===== src/rtl/rs232_pkg.sv =====
// Shared definitions for the RS-232 pair: receiver state encoding, frame width
// and the baud divider so both directions derive the same bit timing.
package rs232_pkg;

  localparam int DATA_BITS = 8;

  typedef enum logic [2:0] {
    IDLE  = 3'd0,
    START = 3'd1,
    DATA  = 3'd2,
    STOP  = 3'd3,
    BREAK = 3'd4
  } rx_state_e;

  // System clocks per oversampling tick, truncated.
  function automatic int calc_div(input int clk_freq, input int baud, input int os_rate);
    return clk_freq / (baud * os_rate);
  endfunction

  function automatic logic maj3(input logic a, input logic b, input logic c);
    return (a & b) | (a & c) | (b & c);
  endfunction

endpackage


===== src/rtl/rs232_receive_os_if.sv =====
// Receiver-side signal bundle: serial line in, recovered byte and status out,
// plus the FSM state for observation.
interface rs232_receive_os_if;
  import rs232_pkg::*;

  // valid/frame_err are single-cycle strobes with no backpressure: the byte on
  // data_receive is new exactly in the cycle valid is high and holds until the
  // next valid; valid and frame_err never assert together.
  logic                 serial_in;
  logic [DATA_BITS-1:0] data_receive;
  logic                 valid;
  logic                 frame_err;
  logic                 busy;
  rx_state_e            state;

  modport master (
    input  serial_in,
    output data_receive, valid, frame_err, busy, state
  );

  modport slave (
    output serial_in,
    input  data_receive, valid, frame_err, busy, state
  );

endinterface


===== src/rtl/rs232_baud_tick.sv =====
// Oversampling tick generator: one-cycle pulse every DIV clocks, restartable so
// the tick phase can be locked to a detected line edge.
module rs232_baud_tick
  import rs232_pkg::*;
#(
  parameter int CLK_FREQ = 50000000,
  parameter int BAUD     = 115200,
  parameter int OS_RATE  = 16
) (
  input  logic clk,
  input  logic rst_n,
  input  logic clear_i,
  output logic tick_o
);

  localparam int DIV = calc_div(CLK_FREQ, BAUD, OS_RATE);
  localparam int CW  = (DIV > 1) ? $clog2(DIV) : 1;
  localparam logic [CW-1:0] LAST = CW'(DIV - 1);

  logic [CW-1:0] cnt_q;

  always_ff @(posedge clk) begin
    if (!rst_n || clear_i) begin
      cnt_q <= '0;
    end else if (cnt_q == LAST) begin
      cnt_q <= '0;
    end else begin
      cnt_q <= cnt_q + 1'b1;
    end
  end

  assign tick_o = (cnt_q == LAST) && !clear_i;

endmodule


===== src/rtl/rs232_receive_os.sv =====
// Oversampling 8N1 receiver: start-bit qualification, 2-of-3 mid-bit voting,
// framing-error reporting and break hold-off.
module rs232_receive_os
  import rs232_pkg::*;
#(
  parameter int CLK_FREQ = 50000000,
  parameter int BAUD     = 115200,
  parameter int OS_RATE  = 16
) (
  input  logic               clk,
  input  logic               rst_n,
  rs232_receive_os_if.master rx_if
);

  localparam int SW = $clog2(OS_RATE);
  localparam logic [SW-1:0] S_LAST = SW'(OS_RATE - 1);
  localparam logic [SW-1:0] S_V0   = SW'(OS_RATE / 2 - 1);
  localparam logic [SW-1:0] S_V1   = SW'(OS_RATE / 2);
  localparam logic [SW-1:0] S_V2   = SW'(OS_RATE / 2 + 1);
  localparam logic [2:0]    B_LAST = 3'(DATA_BITS - 1);

  rx_state_e            state_q;
  logic                 sync1_q, rx_s_q;
  logic [1:0]           fill_q;
  logic                 idle_seen_q;
  logic [SW-1:0]        scnt_q;
  logic [2:0]           bcnt_q;
  logic [1:0]           smp_q;
  logic                 vote_q;
  logic [DATA_BITS-1:0] shreg_q, data_q;
  logic                 valid_q, ferr_q;

  logic          tick, tick_clr, vote_d, sampling;
  logic [SW-1:0] scnt_d;

  // In BREAK the tick counter only runs while the line is high, so a tick
  // there means one full tick period of idle line.
  assign tick_clr = (state_q == IDLE) || ((state_q == BREAK) && !rx_s_q);
  assign vote_d   = maj3(smp_q[0], smp_q[1], rx_s_q);
  assign scnt_d   = (scnt_q == S_LAST) ? '0 : scnt_q + 1'b1;
  assign sampling = tick && (state_q inside {START, DATA, STOP});

  rs232_baud_tick #(
    .CLK_FREQ(CLK_FREQ),
    .BAUD    (BAUD),
    .OS_RATE (OS_RATE)
  ) u_tick (
    .clk    (clk),
    .rst_n  (rst_n),
    .clear_i(tick_clr),
    .tick_o (tick)
  );

  always_ff @(posedge clk) begin
    if (!rst_n) begin
      sync1_q     <= 1'b1;
      rx_s_q      <= 1'b1;
      fill_q      <= '0;
      idle_seen_q <= 1'b0;
      state_q     <= IDLE;
      scnt_q      <= '0;
      bcnt_q      <= '0;
      smp_q       <= '0;
      vote_q      <= 1'b0;
      shreg_q     <= '0;
      data_q      <= '0;
      valid_q     <= 1'b0;
      ferr_q      <= 1'b0;
    end else begin
      sync1_q <= rx_if.serial_in;
      rx_s_q  <= sync1_q;
      // rx_s only reflects the real line once the reset values have flushed.
      fill_q  <= {fill_q[0], 1'b1};
      if (fill_q[1] && rx_s_q) idle_seen_q <= 1'b1;
      valid_q <= 1'b0;
      ferr_q  <= 1'b0;

      if (sampling) begin
        scnt_q <= scnt_d;
        if (scnt_q == S_V0) smp_q[0] <= rx_s_q;
        if (scnt_q == S_V1) smp_q[1] <= rx_s_q;
        if (scnt_q == S_V2) vote_q   <= vote_d;
      end

      case (state_q)
        IDLE: begin
          if (idle_seen_q && !rx_s_q) begin
            state_q <= START;
            scnt_q  <= '0;
            bcnt_q  <= '0;
          end
        end
        START: begin
          if (tick && (scnt_q == S_V2) && vote_d) begin
            state_q <= IDLE;
          end else if (tick && (scnt_q == S_LAST)) begin
            state_q <= DATA;
            bcnt_q  <= '0;
          end
        end
        DATA: begin
          if (tick && (scnt_q == S_LAST)) begin
            shreg_q <= {vote_q, shreg_q[DATA_BITS-1:1]};
            bcnt_q  <= bcnt_q + 3'd1;
            if (bcnt_q == B_LAST) state_q <= STOP;
          end
        end
        STOP: begin
          // Leave mid-stop-bit so the next start edge is never missed.
          if (tick && (scnt_q == S_V2)) begin
            if (vote_d) begin
              data_q  <= shreg_q;
              valid_q <= 1'b1;
              state_q <= IDLE;
            end else begin
              ferr_q  <= 1'b1;
              state_q <= BREAK;
            end
          end
        end
        BREAK: begin
          if (tick) state_q <= IDLE;
        end
        default: state_q <= IDLE;
      endcase
    end
  end

  assign rx_if.data_receive = data_q;
  assign rx_if.valid        = valid_q;
  assign rx_if.frame_err    = ferr_q;
  assign rx_if.busy         = (state_q != IDLE);
  assign rx_if.state        = state_q;

endmodule


===== src/flat_wrapper.sv =====
// flat-port wrapper written by rule: the top's interface ports become plain ports
module rs232_receive_os_flat import rs232_pkg::*;
#(
  parameter int CLK_FREQ = 50000000,
  parameter int BAUD     = 115200,
  parameter int OS_RATE  = 16
)
  (clk, rst_n, rx_if_serial_in, rx_if_data_receive, rx_if_valid, rx_if_frame_err, rx_if_busy, rx_if_state);
  rs232_receive_os_if rx_if_i ();
  input  logic clk;
  input  logic rst_n;
  input wire logic [$bits(rx_if_i.serial_in)-1:0] rx_if_serial_in;
  output wire logic [$bits(rx_if_i.data_receive)-1:0] rx_if_data_receive;
  output wire logic [$bits(rx_if_i.valid)-1:0] rx_if_valid;
  output wire logic [$bits(rx_if_i.frame_err)-1:0] rx_if_frame_err;
  output wire logic [$bits(rx_if_i.busy)-1:0] rx_if_busy;
  output wire logic [$bits(rx_if_i.state)-1:0] rx_if_state;
  assign rx_if_i.serial_in = rx_if_serial_in;
  assign rx_if_data_receive = rx_if_i.data_receive;
  assign rx_if_valid = rx_if_i.valid;
  assign rx_if_frame_err = rx_if_i.frame_err;
  assign rx_if_busy = rx_if_i.busy;
  assign rx_if_state = rx_if_i.state;
  rs232_receive_os #(.CLK_FREQ(CLK_FREQ), .BAUD(BAUD), .OS_RATE(OS_RATE)) u_core (.clk(clk), .rst_n(rst_n), .rx_if(rx_if_i));
endmodule

===== config.mk =====
export PLATFORM = ihp-sg13g2
export DESIGN_NAME = rs232_receive_os_flat
export DESIGN_NICKNAME = d
export VERILOG_FILES = /design/src/rtl/rs232_pkg.sv /design/src/rtl/rs232_receive_os_if.sv /design/src/rtl/rs232_baud_tick.sv /design/src/rtl/rs232_receive_os.sv /design/src/flat_wrapper.sv
export SDC_FILE = /design/constraint.sdc
export NUM_CORES = 1
export LEC_CHECK = 0
export BUFFER_PORTS_ARGS = -buffer_cell sg13g2_buf_2
export CORE_ASPECT_RATIO = 0.9
export CORE_MARGIN = 25
export CORE_UTILIZATION = 53
export DETAILED_ROUTE_END_ITERATION = 8
export PLACE_DENSITY = 0.74
export SLEW_MARGIN = 10
export SYNTH_ARGS = -nofsm -noshare
export SYNTH_HDL_FRONTEND = slang
export SYNTH_SLANG_ARGS = --single-unit

===== constraint.sdc =====
create_clock -name clk -period 1.6 [get_ports clk]
set_clock_uncertainty 0.15 [all_clocks]
set_input_delay 0.32 -clock clk [delete_from_list [all_inputs] [get_ports clk]]
set_output_delay 0.32 -clock clk [all_outputs]
set_load 0.02 [all_outputs]

## After elaboration in Yosys (flattened, before gate mapping)

Cells that the tools add are included.

| storage, ports and cells | value |
|---|---|
| input bits | 3 |
| register bits | 41 |
| output and inout port bits | 14 |
| logic and storage cells | 89 |

| cells by class | value |
|---|---|
| $add $sub $neg | 3 |
| equality and inequality tests | 18 |
| mux-type cells | 21 |
| bitwise logic cells | 5 |
| reductions and logical operators | 26 |

Operators with widths:

| kind | count |
|---|---|
| 3-bit two-way mux | 12 |
| 4-bit two-way mux | 4 |
| 3-bit one-hot mux with 5 select lines | 1 |
| 4-bit equality test, second input constant | 3 |
| 2-bit inequality test, second input constant | 6 |
| 3-bit one-hot mux with 3 select lines | 1 |
| 3-bit nonzero test | 3 |
| 1-bit logical AND | 8 |
| 2-bit AND reduction | 4 |
| 3-bit by 2-bit equality test with 1-bit output, second input constant | 2 |
| 3-bit equality test, second input constant | 2 |
| 3-bit AND reduction | 2 |
| 6-bit AND reduction | 1 |
| 5-bit by 1-bit adder with 5-bit output, second input constant | 1 |
| 5-bit equality test, second input constant | 1 |
| 5-bit AND reduction | 1 |
| 4-bit by 1-bit adder with 4-bit output, second input constant | 1 |
| 4-bit by 3-bit equality test with 1-bit output, second input constant | 1 |
| 3-bit by 1-bit adder with 3-bit output, second input constant | 1 |
| 1-bit bitwise AND | 3 |
| 3-bit by 1-bit equality test with 1-bit output, second input constant | 1 |
| 1-bit logical NOT | 3 |
| 3-bit logical NOT | 1 |
| 1-bit two-way mux | 3 |
| other kinds (5) | 7 |

## Logic depth before layout (Yosys ltp)

Gate-level depths: netlist of run 1.

| logic depth | value |
|---|---|
| depth in word-level cells | 9 |
| gate-level depth with buffers | 8 |
| depth with buffers taken out | 5 |

## By module

Synthesis of run 1 repeated with hierarchy kept, for this count alone.

| unflattened totals | value |
|---|---|
| cell total of the unflattened synthesis | 222 |
| area total of the unflattened synthesis | 3,730.4 µm² |

Modules (own cells, without submodules):

| module | area each (µm²) | cells an instance | instances | seq. area each (µm²) |
|---|---|---|---|---|
| rs232_receive_os | 3,197.0 | 190 | 1 | 1,763.6 |
| rs232_baud_tick | 533.4 | 32 | 1 | 244.9 |

## Worst setup path after synthesis of run 1

Ideal clock, no wire load.

| path | value |
|---|---|
| path type | flip-flop to flip-flop |
| start point | register u_core.state_q[2], in the netlist u_core.rx_if.state[2] |
| end point | register u_core.state_q[0], in the netlist u_core.rx_if.state[0] |
| buffers on the path | 1 |
| cell stages (with the launch flop) | 7 |
| clock period less this slack | 1,399 ps |
| slack | 201 ps |
| arrival | 1,127 ps |
| required time | 1,328 ps |
| setup time | 122 ps |
| cell sequence | dfrbpq_1 -> buf_8 -> nand2_1 -> or3_2 -> a221oi_1 -> and4_1 -> mux2_1 |

| on the way | value |
|---|---|
| word-level cells in the longest chain between the ends | 9 |
| elaborated cells between the ends (all ways) | 21 |
| classes of those cells | eq/ne (10); mux (2); reduce/logical (9) |

RTL lines:

| element | line | RTL |
|---|---|---|
| from (decl) | rs232_receive_os.sv:22 | `rx_state_e state_q;` |
| from (signal assigned) | rs232_receive_os.sv:60 | `state_q <= IDLE;` |
| from (signal assigned) | rs232_receive_os.sv:88 | `state_q <= START;` |
| from (signal assigned) | rs232_receive_os.sv:95 | `state_q <= IDLE;` |
| 3-bit equality test | rs232_receive_os.sv:38, rs232_receive_os.sv:85 |  |
| 1-bit logical AND | rs232_receive_os.sv:38 | `assign tick_clr = (state_q == IDLE) \|\| ((state_q == BREAK) && !rx_s_q);` |
| 1-bit logical OR | rs232_receive_os.sv:38 |  |
| 1-bit logical NOT | rs232_baud_tick.sv:32 | `assign tick_o = (cnt_q == LAST) && !clear_i;` |
| 1-bit logical AND | rs232_baud_tick.sv:32 |  |
| 1-bit logical AND | rs232_receive_os.sv:94, rs232_receive_os.sv:110 |  |
| 1-bit logical AND | rs232_receive_os.sv:94 | `if (tick && (scnt_q == S_V2) && vote_d) begin` |
| 3-bit inequality test (no line) or 3-bit two-way mux (tied branches) | -- |  |
| 6-bit AND reduction (no line) or 3-bit one-hot mux with 5 select lines (tied branches) | -- |  |

Several ways; a longest one is shown, not always the timed one.
A chain may end at the register's enable or synchronous reset.

## Final worst setup path of run 1

| path | value |
|---|---|
| start point | register u_core.u_tick.cnt_q[0] |
| end point | register u_core.state_q[2], in the netlist u_core.rx_if.state[2] |

| on the way | value |
|---|---|
| word-level cells in the longest chain between the ends | 6 |
| elaborated cells between the ends (all ways) | 12 |
| classes of those cells | eq/ne (5); mux (2); reduce/logical (5) |

RTL lines:

| element | line | RTL |
|---|---|---|
| from (decl) | rs232_baud_tick.sv:20 | `logic [CW-1:0] cnt_q;` |
| from (signal assigned) | rs232_baud_tick.sv:28 | `cnt_q <= cnt_q + 1'b1;` |
| 5-bit equality test * | rs232_baud_tick.sv:32 |  |
| 1-bit logical AND * | rs232_baud_tick.sv:32 |  |
| 1-bit logical AND | rs232_receive_os.sv:94, rs232_receive_os.sv:110 |  |
| 1-bit logical AND | rs232_receive_os.sv:94 |  |
| 3-bit inequality test (no line) or 3-bit two-way mux (tied branches) | -- |  |
| 6-bit AND reduction (no line) or 3-bit one-hot mux with 5 select lines (tied branches) | -- |  |
| to (signal assigned) | rs232_receive_os.sv:95 |  |
| to (signal assigned) | rs232_receive_os.sv:97 | `state_q <= DATA;` |
| to (signal assigned) | rs232_receive_os.sv:114 | `state_q <= IDLE;` |

Mark *: on every way between the ends. The rest lies on a longest branch, timed or not.

==> reports/results.env, run 1 <==
STATUS='finished, final reports clean'
CTS_TREE='done'
COUNT_OF_ROUTING_VIOLATIONS_AFTER_THE_OPENING_DETAILED_ROUTE_ITERATION=97
WORST_R2R_START='u_core.u_tick.cnt_q[0]'
REGISTER_AREA_UM2=2010
DETAIL_ROUTE.FIRST_PASS.ITERATIONS=4
FINAL-SETUP-VIOL-COUNT=0
PLACEMENT.IO_BUFFERS=16
SYNTH-SEQ-CELLS=41
HOLDCRITPATHCLASS='in -> reg'
NUMBER_OF_ANTENNA_VIOLATIONS_AT_THE_FIRST_CHECK_IN_GLOBAL_ROUTING=0
DRV.MAX_CAP_VIOLATION_COUNT=0
LEAKAGE_nW=151
MAX-CLOCK-PATH-BUFFERS=2
POWERDENSITY_nW_PER_UM2=470
CRITICAL_PATH_REQUIRED_NS=1.57
TIMING.REG2REG.WORST_PATH_DEPTH=6
NUM-FILL-CELLS=353
YS_TOP_CELLS_BY_AREA='sg13g2_dfrbpq_1 (55%), sg13g2_nand2_1 (5.7%), sg13g2_a21oi_1 (5.2%), sg13g2_nand2b_1 (5.0%), sg13g2_nor2_1 (3.2%)'
FLOORPLAN.IO_PINS=17
CRITICAL_PATH_PEAK_FANOUT=6
FIN_HOLD_VIOLS=0
ARRIVAL_NS=1.43
VDD_DROP_MAX_V=0.00311
POST-SYNTH-TOP-AREA-CELL='sg13g2_dfrbpq_1'
GRT_START_MAX_NET_PINS=9
GRT_SETUP_UNREPAIRED='false'
NON_FILLER_CELLS_FINAL=295
NUMCLOCKSINKS=41
CTS.REPORTEDPATHS.CLKPINSLEW_NS=0.04
MIN_FROM='rx_if_serial_in'
CRITICAL_PATH.ENDPOINT_TYPE='flip-flop'
SYNTH-WARNING-COUNT=1
GLOBALPLACE.CONGESTION=0.472
POST_SYNTH_INSTANCE_AREA_UM2=3660
PLACEMENT_ROWS=20
HOLD_PATH_DEPTH=2
CLOCKROOTBUFFER='sg13g2_buf_4'
GRT_PASS1_VIAS=1650
NUM_ANTENNA_CELLS=0
POST-PLACE-CELLS=278
NUMCTSBUFFERS=9
DIE_AREA_UM2=17700
AREA_OF_COMBINATIONAL_CELLS_WITH_MULTIPLE_INPUTS_UM2=1520
FANOUT_VIOLATIONS=0
CTS.HOLD.BUFFERS_ADDED=0
CTS.HTREE.LEVELS=3
MAX-SLEW-MARGIN-REL=0.876
TIMING.FINAL.CRIT_SHARE=0.913
GLOBAL_ROUTE_CONGESTION_OVERFLOW_TOTAL=0
AVGROUTEDWIREPERCELL_UM=20.0
INITIAL_UTILIZATION=0.557
FRACTION_OF_LAYOUT_INSTANCES_USING_A_DRIVE_STRENGTH_ABOVE_1=0.119
DRT-VIAS-PER-INSTANCE=5.48
GROUTE.USAGE.OVERALL=0.0500
CP-STARTPOINT='u_core.u_tick.cnt_q[0]'
DIE_H_UM=129
CORE_AREA_UM2=6570
SYNTHDISTINCTLIBCELLS=30
POSTSYNTHCELLCOUNT=211
PATH_CLASS='reg -> reg'
DIE_W_UM=138
GRT_FIRST_PASS_WIRELENGTH_UM=9810
MAX_FREQ_GHz=0.685
TIGHTEST_SLEW_NS=0.312
DRT_WL_TOTAL_UM=5900
NNETSFINAL=293
FINAL-MAX-SLEW-VIOLATION-COUNT=0
PERIOD_NEEDED_NS=1.46
INSERTION_DELAY_NS=0.24
DRC=0
ANTENNA_LEFT=0
PLACE_HPWL_UM=4490
SYN_TO_FINAL_GROWTH_PCT=18.6
SYN_AREA_PER_CELL_UM2=17.4
SYNTH_SEQUENTIAL_AREA_RATIO=0.549
SYNTH.TOP_CELL.AREA_SHARE=0.549
WELL_TAP_COUNT=0
VIAS=1617
FINALSETUPTNS_NS=0
SORT_OF_ELEMENT_AT_THE_START_OF_THE_CRITICAL_PATH='flip-flop'
registers in the layout (all words and copies together), names as in the netlist, 2 cells and up:
signal	count
u_core.smp_q	2
u_core.fill_q	2
u_core.rx_if.state	3
u_core.bcnt_q	3
u_core.scnt_q	4
u_core.rx_if.data_receive	8
u_core.u_tick.cnt_q	5
u_core.shreg_q	8
synthesized netlist by cell type:
| cell | count |
|---|---|
| sg13g2_dfrbpq_1 | 41 |
| sg13g2_nand2_1 | 29 |
| sg13g2_a21oi_1 | 21 |
| sg13g2_nand2b_1 | 20 |
| sg13g2_nor2_1 | 16 |
| sg13g2_nand3_1 | 9 |
| sg13g2_and2_1 | 7 |
| sg13g2_inv_1 | 7 |
| sg13g2_nand4_1 | 7 |
| sg13g2_mux2_1 | 5 |
| sg13g2_o21ai_1 | 5 |
| sg13g2_xor2_1 | 5 |
| sg13g2_and3_1 | 4 |
| sg13g2_and4_1 | 4 |
| sg13g2_a21o_1 | 3 |
| sg13g2_buf_1 | 3 |
| sg13g2_nor2b_1 | 3 |
| sg13g2_nor3_1 | 3 |
| sg13g2_xnor2_1 | 3 |
| sg13g2_buf_2 | 2 |
| sg13g2_buf_8 | 2 |
| sg13g2_nor4_1 | 2 |
| sg13g2_nor4_2 | 2 |
| sg13g2_or2_1 | 2 |
| sg13g2_a221oi_1 | 1 |
| sg13g2_a22oi_1 | 1 |
| sg13g2_nand3b_1 | 1 |
| sg13g2_or2_2 | 1 |
| sg13g2_or3_2 | 1 |
| sg13g2_tiehi | 1 |
metal layers:
layer   share of wire  global-route usage  routed length [µm]
Metal5              0                   0                   0
Metal2           0.52               0.122                3050
Metal4          0.016                   0                  94
Metal3           0.47              0.0834                2760
layout by cell type, fill, tap and decap left out, types with 4 or more instances in the layout:
cell              n
sg13g2_a21oi_1   21
sg13g2_and2_1     7
sg13g2_and3_1     4
sg13g2_buf_1     16
sg13g2_buf_2     18
sg13g2_buf_4      9
sg13g2_dfrbpq_1  39
sg13g2_inv_1     14
sg13g2_mux2_1     5
sg13g2_nand2_1   29
sg13g2_nand2b_1  20
sg13g2_nand3_1    9
sg13g2_nand4_1    7
sg13g2_nor2_1    16
sg13g2_o21ai_1    5
sg13g2_tiehi     41
sg13g2_xor2_1     5
path summary, 6_finish.rpt:
check                               end  slack, ns
setup reg to reg  u_core.rx_if.state[2]       0.14
setup / recovery  u_core.rx_if.state[2]       0.14
hold / removal           u_core.sync1_q       0.09
hold reg to reg        u_core.fill_q[1]       0.12
layout make-up:
| class | count | share of cell area |
|---|---|---|
| tie cells | 41 | 0.0685 |
| multi-input cells | 155 | 0.351 |
| clock buffers | 9 | 0.0301 |
| flip-flops and latches | 41 | 0.463 |
| inverters | 7 | 0.00878 |
| clock inverters | 7 | 0.00878 |
| repair buffers | 35 | 0.0698 |
worst max-delay path, cell delays in order (launching register included):
cell and delay, ns:
sg13g2_dfrbpq_2 0.21, sg13g2_nand3b_1 0.12, sg13g2_buf_1 0.11, sg13g2_or3_2 0.18
sg13g2_a221oi_1 0.17, sg13g2_and4_2 0.23, sg13g2_mux2_1 0.17
repair_timing:
item	4_1_cts	5_1_grt
setup buffers	0	1
resized for setup	0	3
endpoints found under the setup margin	0	2
per-stage QoR:
step / area (µm²) / total power [mW] / hold WS [ns] / utilization / setup slack [ns]
detailed placement: 4160 / 1.59 / 0.105 / 0.633 / 0.123
global route: 4340 / 2.12 / 0.0791 / 0.661 / 0.0129
CTS: 4330 / 2.05 / 0.0852 / 0.659 / 0.108
finish: 4340 / 2.04 / 0.0945 / 0.661 / 0.140
global placement: 4160 / 1.58 / 0.104 / 0.633 / 0.166
floorplan: 3950 / 1.54 / 0.0990 / - / 0.201
logic make-up (layout without fill, tap and decap cells):
kind of cell | after synthesis | count (layout) | synth area share
DFF | 41 | 41 | 0.549
other | 1 | 41 | 0.00198
and+or+nand+nor | 111 | 111 | 0.277
muxes | 5 | 5 | 0.0248
AOI/OAI and AO/OA | 31 | 31 | 0.0818
buffers and inverters | 14 | 58 | 0.0342
xor gates and xnor gates | 8 | 8 | 0.0317
report_power, final:
group          internal, mW  switching, mW  total, mW
Combinational        0.0623          0.101      0.163
Sequential             1.40         0.0100       1.41
Clock                 0.220          0.246      0.465
Total                  1.69          0.356       2.04
(Power assumes the default switching activity.)
==> run 2: changes to the inputs <==
--- a/config.mk
+++ b/config.mk
@@ -8,2 +8,3 @@
 export BUFFER_PORTS_ARGS = -buffer_cell sg13g2_buf_2
+export CAP_MARGIN = 20
 export CORE_ASPECT_RATIO = 0.9
@@ -12,2 +13,3 @@
 export DETAILED_ROUTE_END_ITERATION = 8
+export MAX_ROUTING_LAYER = Metal4
 export PLACE_DENSITY = 0.74
==> constraint.sdc (replaced) <==
create_clock -name clk -period 1.6 [get_ports clk]
set_clock_uncertainty 0.15 [all_clocks]
set_input_delay 0.4 -clock clk [delete_from_list [all_inputs] [get_ports clk]]
set_output_delay 0.4 -clock clk [all_outputs]
set_load 0.02 [all_outputs]
==> reports/results.env, run 2 (synthesis gave the netlist of run 1 again) <==
STATUS='finished, final reports clean'  # unchanged
CORE_AREA_UM2=6570  # unchanged
COUNT_OF_ROUTING_VIOLATIONS_AFTER_THE_OPENING_DETAILED_ROUTE_ITERATION=63  # was 97
CTS.HOLD.BUFFERS_ADDED=0  # unchanged
DRV.MAX_CAP_VIOLATION_COUNT=0  # unchanged
NNETSFINAL=293  # unchanged
DIE_H_UM=129  # unchanged
CPLARGESTDELAYFAMILY='simple AND/OR/NAND/NOR gates'  # unchanged
ENDPOINT='u_core.rx_if.state[2]'  # unchanged
WORST_R2R_START='u_core.u_tick.cnt_q[0]'  # unchanged
ROUTEDLENGTHMETAL2_UM=2780  # was 3050 µm
TIGHTEST_SLEW_NS=0.321  # was 0.312 ns
FF2FF_SETUP_SLACK_NS=0.11  # was 0.14 ns
PLACEDINSTANCEAREA_UM2=4170  # was 4160 µm²
SYN_TO_FINAL_GROWTH_PCT=18.4  # was 18.6%
TIMING.RR.END='u_core.rx_if.state[2]'  # unchanged
NUMCLOCKSINKS=41  # unchanged
PATH_CLASS='reg -> reg'  # unchanged
SORT_OF_ELEMENT_AT_THE_START_OF_THE_CRITICAL_PATH='flip-flop'  # unchanged
CPMAXSTAGEDELAYCELL='sg13g2_dfrbpq_1'  # was sg13g2_and4_2
DIE_AREA_UM2=17700  # unchanged
DETAIL_ROUTE.FIRST_PASS.ITERATIONS=4  # unchanged
INITIAL_UTILIZATION=0.557  # unchanged
GRT_START_MAX_NET_PINS=9  # unchanged
GLOBALPLACE.CONGESTION=0.584  # was 0.472
POST-ROUTE-CELL-AREA_UM2=4340  # about the same
ROUTE.TOP_LAYER_USED='Metal4'  # unchanged
MOST-COMMON-LAYOUT-CELLS='sg13g2_dfrbpq_1 (41), sg13g2_tiehi (41), sg13g2_nand2_1 (29), sg13g2_a21oi_1 (21), sg13g2_nand2b_1 (20)'  # was sg13g2_tiehi (41), sg13g2_dfrbpq_1 (39), sg13g2_nand2_1 (29), sg13g2_a21oi_1 (21), sg13g2_nand2b_1 (20)
WORSTPATHCELLLIST='nand3b_1 -> buf_1 -> or3_2 -> a221oi_1 -> and4_2 -> mux2_1'  # unchanged
COUNT_OF_INSTANCES_RESIZED_AFTER_THE_CLOCK_TREE_IS_BUILT=0  # unchanged
POST-CTS-SETUP-BUFFER-COUNT=0  # unchanged
DRT-VIAS-PER-INSTANCE=5.28  # was 5.48
CTS.HTREE.LEVELS=3  # unchanged
CRITICAL_PATH.ENDPOINT_TYPE='flip-flop'  # unchanged
PERIOD_NEEDED_NS=1.49  # was 1.46 ns
NUMBER_OF_ANTENNA_VIOLATIONS_AT_THE_FIRST_CHECK_IN_GLOBAL_ROUTING=0  # unchanged
PLACE_HPWL_UM=4190  # was 4490 µm
CELLINTERNALPOWER_mW=1.68  # was 1.69 mW
CP-STARTPOINT='u_core.u_tick.cnt_q[0]'  # unchanged
CRITICAL_PATH_PEAK_FANOUT=6  # unchanged
FIN_HOLD_VIOLS=0  # unchanged
SWITCHING_POWER_AS_A_SHARE_OF_TOTAL_POWER=0.167  # was 0.175
HIGHEST_CELL_DELAY_ON_THE_WORST_TIMING_PATH_NS=0.23  # about the same
CLOCKROOTBUFFER='sg13g2_buf_4'  # unchanged
PLACEMENT_ROWS=20  # unchanged
CTS_TREE='done'  # unchanged
FANOUT_VIOLATIONS=0  # unchanged
FLOORPLAN.IO_PINS=17  # unchanged
SHARE_SEQ_OF_TOTAL_POWER=0.699  # was 0.692
CRITICAL_PATH_REQUIRED_NS=1.56  # was 1.57 ns
MAX-CLOCK-PATH-BUFFERS=2  # unchanged
NUM_ANTENNA_CELLS=0  # unchanged
DRT_WL_TOTAL_UM=5400  # was 5900 µm
VDD_DROP_MAX_V=0.00323  # was 0.00311 V
FIN_TOTAL_PWR_mW=2.02  # was 2.04 mW
NUMCTSBUFFERS=9  # unchanged
GRT_SETUP_UNREPAIRED='false'  # unchanged
DRC=0  # unchanged
POWERDENSITY_nW_PER_UM2=466  # was 470 nW/µm²
GROUTE.USAGE.OVERALL=0.0611  # was 0.0500
METAL4_WIRELENGTH_UM=94  # unchanged
MAX-SLEW-MARGIN-REL=0.872  # was 0.876
FINAL-MAX-SLEW-VIOLATION-COUNT=0  # unchanged
DR_WL_METAL3_UM=2530  # was 2760 µm
ANTENNA_LEFT=0  # unchanged
CTS.REPORTEDPATHS.CLKPINSLEW_NS=0.04  # about the same
CLOCK_NETWORK_FRACTION_OF_DESIGN_POWER=0.223  # was 0.228
AVGROUTEDWIREPERCELL_UM=18.3  # was 20.0 µm
GRT_FIRST_PASS_WIRELENGTH_UM=8760  # was 9810 µm
FINALSETUPTNS_NS=0  # unchanged
FINAL-SETUP-VIOL-COUNT=0  # unchanged
WELL_TAP_COUNT=0  # unchanged
VIAS=1559  # was 1617
DIE_W_UM=138  # unchanged
PWR-SHARE-COMB=0.078  # was 0.080
MAX_FREQ_GHz=0.673  # was 0.685 GHz
TIMING.REG2REG.WORST_PATH_DEPTH=6  # unchanged
SWITCHINGPOWER_mW=0.337  # was 0.356 mW
FRACTION_OF_LAYOUT_INSTANCES_USING_A_DRIVE_STRENGTH_ABOVE_1=0.108  # was 0.119
TIMING.FINAL.CRIT_SHARE=0.929  # was 0.913
PLACEMENT.IO_BUFFERS=16  # unchanged
INSERTION_DELAY_NS=0.22  # was 0.24 ns
GLOBAL_ROUTE_CONGESTION_OVERFLOW_TOTAL=0  # unchanged
ARRIVAL_NS=1.44  # was 1.43 ns
CRITICAL_PATH_BUF_INV_COUNT=1  # unchanged
HOLD_PATH_DEPTH=1  # was 2
LEAKAGE_nW=157  # was 151 nW
GRT_PASS1_VIAS=1581  # was 1650
HOLDCRITPATHCLASS='reg -> reg'  # was in -> reg
CRIT_CELLS=6  # unchanged
==> run 2: cell types whose count changed in the layout (fill, tap and decap cells not counted) <==
| cell | change |
|---|---|
| sg13g2_buf_1 | +1 |
| sg13g2_buf_2 | -1 |
| sg13g2_dfrbpq_2 | -2 |
| sg13g2_dfrbpq_1 | +2 |
==> run 2: stage by stage <==
stage,std cells,utilization,hold slack (ns),setup WS [ns]
floorplan,251,-,0.0990,0.201
global placement,279,0.634,0.104,0.166
detailed placement,279,0.634,0.109,0.129
CTS,295,0.660,0.119,0.0941
global route,295,0.660,0.127,0.00544
finish,295,0.660,0.115,0.114
==> run 2: cell type report <==
type                            count  area (µm²)
Sequential cell                    41        2010
Timing Repair Buffer               35         301
Tie cell                           41         298
Inverter                            7        38.1
Fill cell                         328        2230
Multi-Input combinational cell    155        1520
Clock inverter                      7        38.1
Clock buffer                        9         131
==> run 2: how the worst min path moves through the flow <==
| stage | startpoint | end | slack, ns |
|---|---|---|---|
| finish | u_core.fill_q[0] | u_core.fill_q[1] | 0.11 |
| global route | u_core.fill_q[0] | u_core.fill_q[1] | 0.13 |
| CTS | u_core.fill_q[0] | u_core.fill_q[1] | 0.12 |
| detailed placement | u_core.fill_q[0] | u_core.fill_q[1] | 0.11 |
| global placement | u_core.fill_q[0] | u_core.fill_q[1] | 0.10 |
| floorplan | u_core.fill_q[0] | u_core.fill_q[1] | 0.1 |
==> run 2: per-layer routing <==
layer	up-vias	track usage
Metal2	668	0.105
Metal3	22	0.0736
Metal5	-	-
Metal1	869	-
Metal4	0	0
==> run 2: power groups by stage <==
stage	sequential, mW	clock [mW]	combinational [mW]
after CTS	1.41	0.468	0.155
after detailed placement	1.43	0	0.155
after global placement	1.43	0	0.154
final	1.41	0.451	0.157
after global routing	1.41	0.505	0.176
after floorplan	1.44	0	0.0972
==> run 3: changes to the inputs <==
PLACE_DENSITY = unset   (was 0.74)
PLACE_DENSITY_LB_ADDON = 0.1   (was unset)
==> reports/results.env, run 3 (synthesis gave the netlist of run 1 again) <==
MAX-CLOCK-PATH-BUFFERS=2  # unchanged
PLACEMENT_ROWS=20  # unchanged
COUNT_OF_ROUTING_VIOLATIONS_AFTER_THE_OPENING_DETAILED_ROUTE_ITERATION=60  # was 63
FINAL-MAX-SLEW-VIOLATION-COUNT=0  # unchanged
GRT_START_MAX_NET_PINS=9  # unchanged
FINAL-SETUP-VIOL-COUNT=0  # unchanged
INITIAL_UTILIZATION=0.557  # unchanged
NUMBER_OF_ANTENNA_VIOLATIONS_AT_THE_FIRST_CHECK_IN_GLOBAL_ROUTING=0  # unchanged
CRITICAL_PATH_PEAK_FANOUT=6  # unchanged
PERIOD_NEEDED_NS=1.50  # was 1.49 ns
FANOUT_VIOLATIONS=0  # unchanged
GLOBAL_ROUTE_CONGESTION_OVERFLOW_TOTAL=0  # unchanged
NNETSFINAL=292  # was 293
ARRIVAL_NS=1.46  # was 1.44 ns
DETAIL_ROUTE.FIRST_PASS.ITERATIONS=4  # unchanged
NUM_ANTENNA_CELLS=0  # unchanged
PLACEMENT.IO_BUFFERS=16  # unchanged
SWITCHINGPOWER_mW=0.346  # was 0.337 mW
CTS_TREE='done'  # unchanged
DRC=0  # unchanged
POST-ROUTE-UTIL=0.659  # was 0.660
CLOCKROOTBUFFER='sg13g2_buf_4'  # unchanged
FIN_HOLD_VIOLS=0  # unchanged
CRITICAL_PATH_REQUIRED_NS=1.56  # about the same
VIAS=1566  # was 1559
DIE_W_UM=138  # unchanged
TIGHTEST_SLEW_NS=0.268  # was 0.321 ns
GRT_PASS1_VIAS=1665  # was 1581
CLOCK_NETWORK_FRACTION_OF_DESIGN_POWER=0.224  # was 0.223
POST-CTS-SETUP-BUFFER-COUNT=0  # unchanged
CRITICAL_PATH.ENDPOINT_TYPE='flip-flop'  # unchanged
VDD_DROP_MAX_V=0.00819  # was 0.00323 V
CTS.REPORTEDPATHS.CLKPINSLEW_NS=0.05  # was 0.04 ns
WELL_TAP_COUNT=0  # unchanged
CORE_AREA_UM2=6570  # unchanged
FINALSETUPTNS_NS=0  # unchanged
FLOORPLAN.IO_PINS=17  # unchanged
PATH_CLASS='reg -> reg'  # unchanged
WORSTPATHCELLLIST='nand3b_1 -> or3_2 -> a221oi_1 -> and4_1 -> mux2_1'  # was nand3b_1 -> buf_1 -> or3_2 -> a221oi_1 -> and4_2 -> mux2_1
PWR-SHARE-COMB=0.080  # was 0.078
PLACE_HPWL_UM=4170  # was 4190 µm
HIGHEST_CELL_DELAY_ON_THE_WORST_TIMING_PATH_NS=0.24  # was 0.23 ns
NUMCLOCKSINKS=41  # unchanged
CPMAXSTAGEDELAYCELL='sg13g2_and4_1'  # was sg13g2_dfrbpq_1
SWITCHING_POWER_AS_A_SHARE_OF_TOTAL_POWER=0.170  # was 0.167
FRACTION_OF_LAYOUT_INSTANCES_USING_A_DRIVE_STRENGTH_ABOVE_1=0.105  # was 0.108
AVGROUTEDWIREPERCELL_UM=18.7  # was 18.3 µm
MOST-COMMON-LAYOUT-CELLS='sg13g2_dfrbpq_1 (41), sg13g2_tiehi (41), sg13g2_nand2_1 (29), sg13g2_a21oi_1 (21), sg13g2_nand2b_1 (20)'  # unchanged
DIE_H_UM=129  # unchanged
DRT_WL_TOTAL_UM=5490  # was 5400 µm
CTS.HTREE.LEVELS=3  # unchanged
POWERDENSITY_nW_PER_UM2=469  # was 466 nW/µm²
DRT-VIAS-PER-INSTANCE=5.33  # was 5.28
GRT_SETUP_UNREPAIRED='false'  # unchanged
MAX_FREQ_GHz=0.666  # was 0.673 GHz
LEAKAGE_nW=153  # was 157 nW
GLOBALPLACE.CONGESTION=0.575  # was 0.584
SHARE_SEQ_OF_TOTAL_POWER=0.696  # was 0.699
GRT_FIRST_PASS_WIRELENGTH_UM=9010  # was 8760 µm
MAX-SLEW-MARGIN-REL=0.893  # was 0.872
GROUTE.USAGE.OVERALL=0.0638  # was 0.0611
TIMING.FINAL.CRIT_SHARE=0.938  # was 0.929
DRV.MAX_CAP_VIOLATION_COUNT=0  # unchanged
ANTENNA_LEFT=0  # unchanged
HOLDCRITPATHCLASS='reg -> reg'  # unchanged
DIE_AREA_UM2=17700  # unchanged
CELLINTERNALPOWER_mW=1.68  # about the same
NUM-FILL-CELLS=346  # was 328
SORT_OF_ELEMENT_AT_THE_START_OF_THE_CRITICAL_PATH='flip-flop'  # unchanged
NUMCTSBUFFERS=9  # unchanged
STATUS='finished, final reports clean'  # unchanged
SYN_TO_FINAL_GROWTH_PCT=18.2  # was 18.4%
INSERTION_DELAY_NS=0.23  # was 0.22 ns
## run 3: worst paths after layout
kind | startpoint | to | slack [ns] | cells after the start
max | u_core.u_tick.cnt_q[0] | u_core.rx_if.state[0] | 0.1 | 5
min | u_core.sync1_q | u_core.rx_s_q | 0.11 | 1
max reg2reg | u_core.u_tick.cnt_q[0] | u_core.rx_if.state[0] | 0.1 | 5
min reg2reg | u_core.sync1_q | u_core.rx_s_q | 0.11 | 1
## run 3: timing repair
item,in CTS,in global routing
setup endpoints to repair,0,3
resized for setup,0,1
hold buffers,0,0
## run 3: power by group through the flow
stage / Sequential [mW] / Combinational, mW / Clock [mW]
floorplan: 1.44 / 0.0972 / 0
global placement: 1.43 / 0.155 / 0
detailed placement: 1.43 / 0.156 / 0
CTS: 1.41 / 0.157 / 0.468
global route: 1.41 / 0.180 / 0.503
finish: 1.41 / 0.162 / 0.454
## run 3: routing by layer
| metal | vias to the layer above | part of all wire | wire length [µm] | track usage |
|---|---|---|---|---|
| Metal3 | 40 | 0.47 | 2580 | 0.0728 |
| Metal2 | 653 | 0.49 | 2710 | 0.111 |
| Metal4 | 0 | 0.036 | 199 | 0.00451 |
| Metal1 | 873 | - | - | - |
| Metal5 | - | 0 | 0 | - |
## run 3: per-stage QoR
step | power (mW) | setup slack [ns] | cell area (µm²) | instances | hold WS [ns]
after global placement | 1.58 | 0.153 | 4160 | 278 | 0.104
after CTS | 2.04 | 0.0353 | 4330 | 294 | 0.118
after global routing | 2.10 | 0.00456 | 4330 | 294 | 0.125
after detailed placement | 1.59 | 0.117 | 4160 | 278 | 0.106
final | 2.03 | 0.0988 | 4330 | 294 | 0.114
after floorplan | 1.54 | 0.201 | 3950 | 251 | 0.0990
## run 3: final cells by class
type | instances | area (µm²) | area share
flip-flops and latches | 41 | 2010 | 0.464
clock inverters | 7 | 38.1 | 0.00880
inverters | 7 | 38.1 | 0.00880
tie cells | 41 | 298 | 0.0687
clock buffers | 9 | 131 | 0.0302
multi-input cells | 155 | 1520 | 0.352
repair buffers | 34 | 292 | 0.0675
## run 3: worst max-delay path: cells and delay by family, from the launching register on
kind	cells	cell delay, ns
muxes	1	0.18
AOI/OAI and AO/OA	1	0.17
and+or+nand+nor	3	0.66
DFF	1	0.23
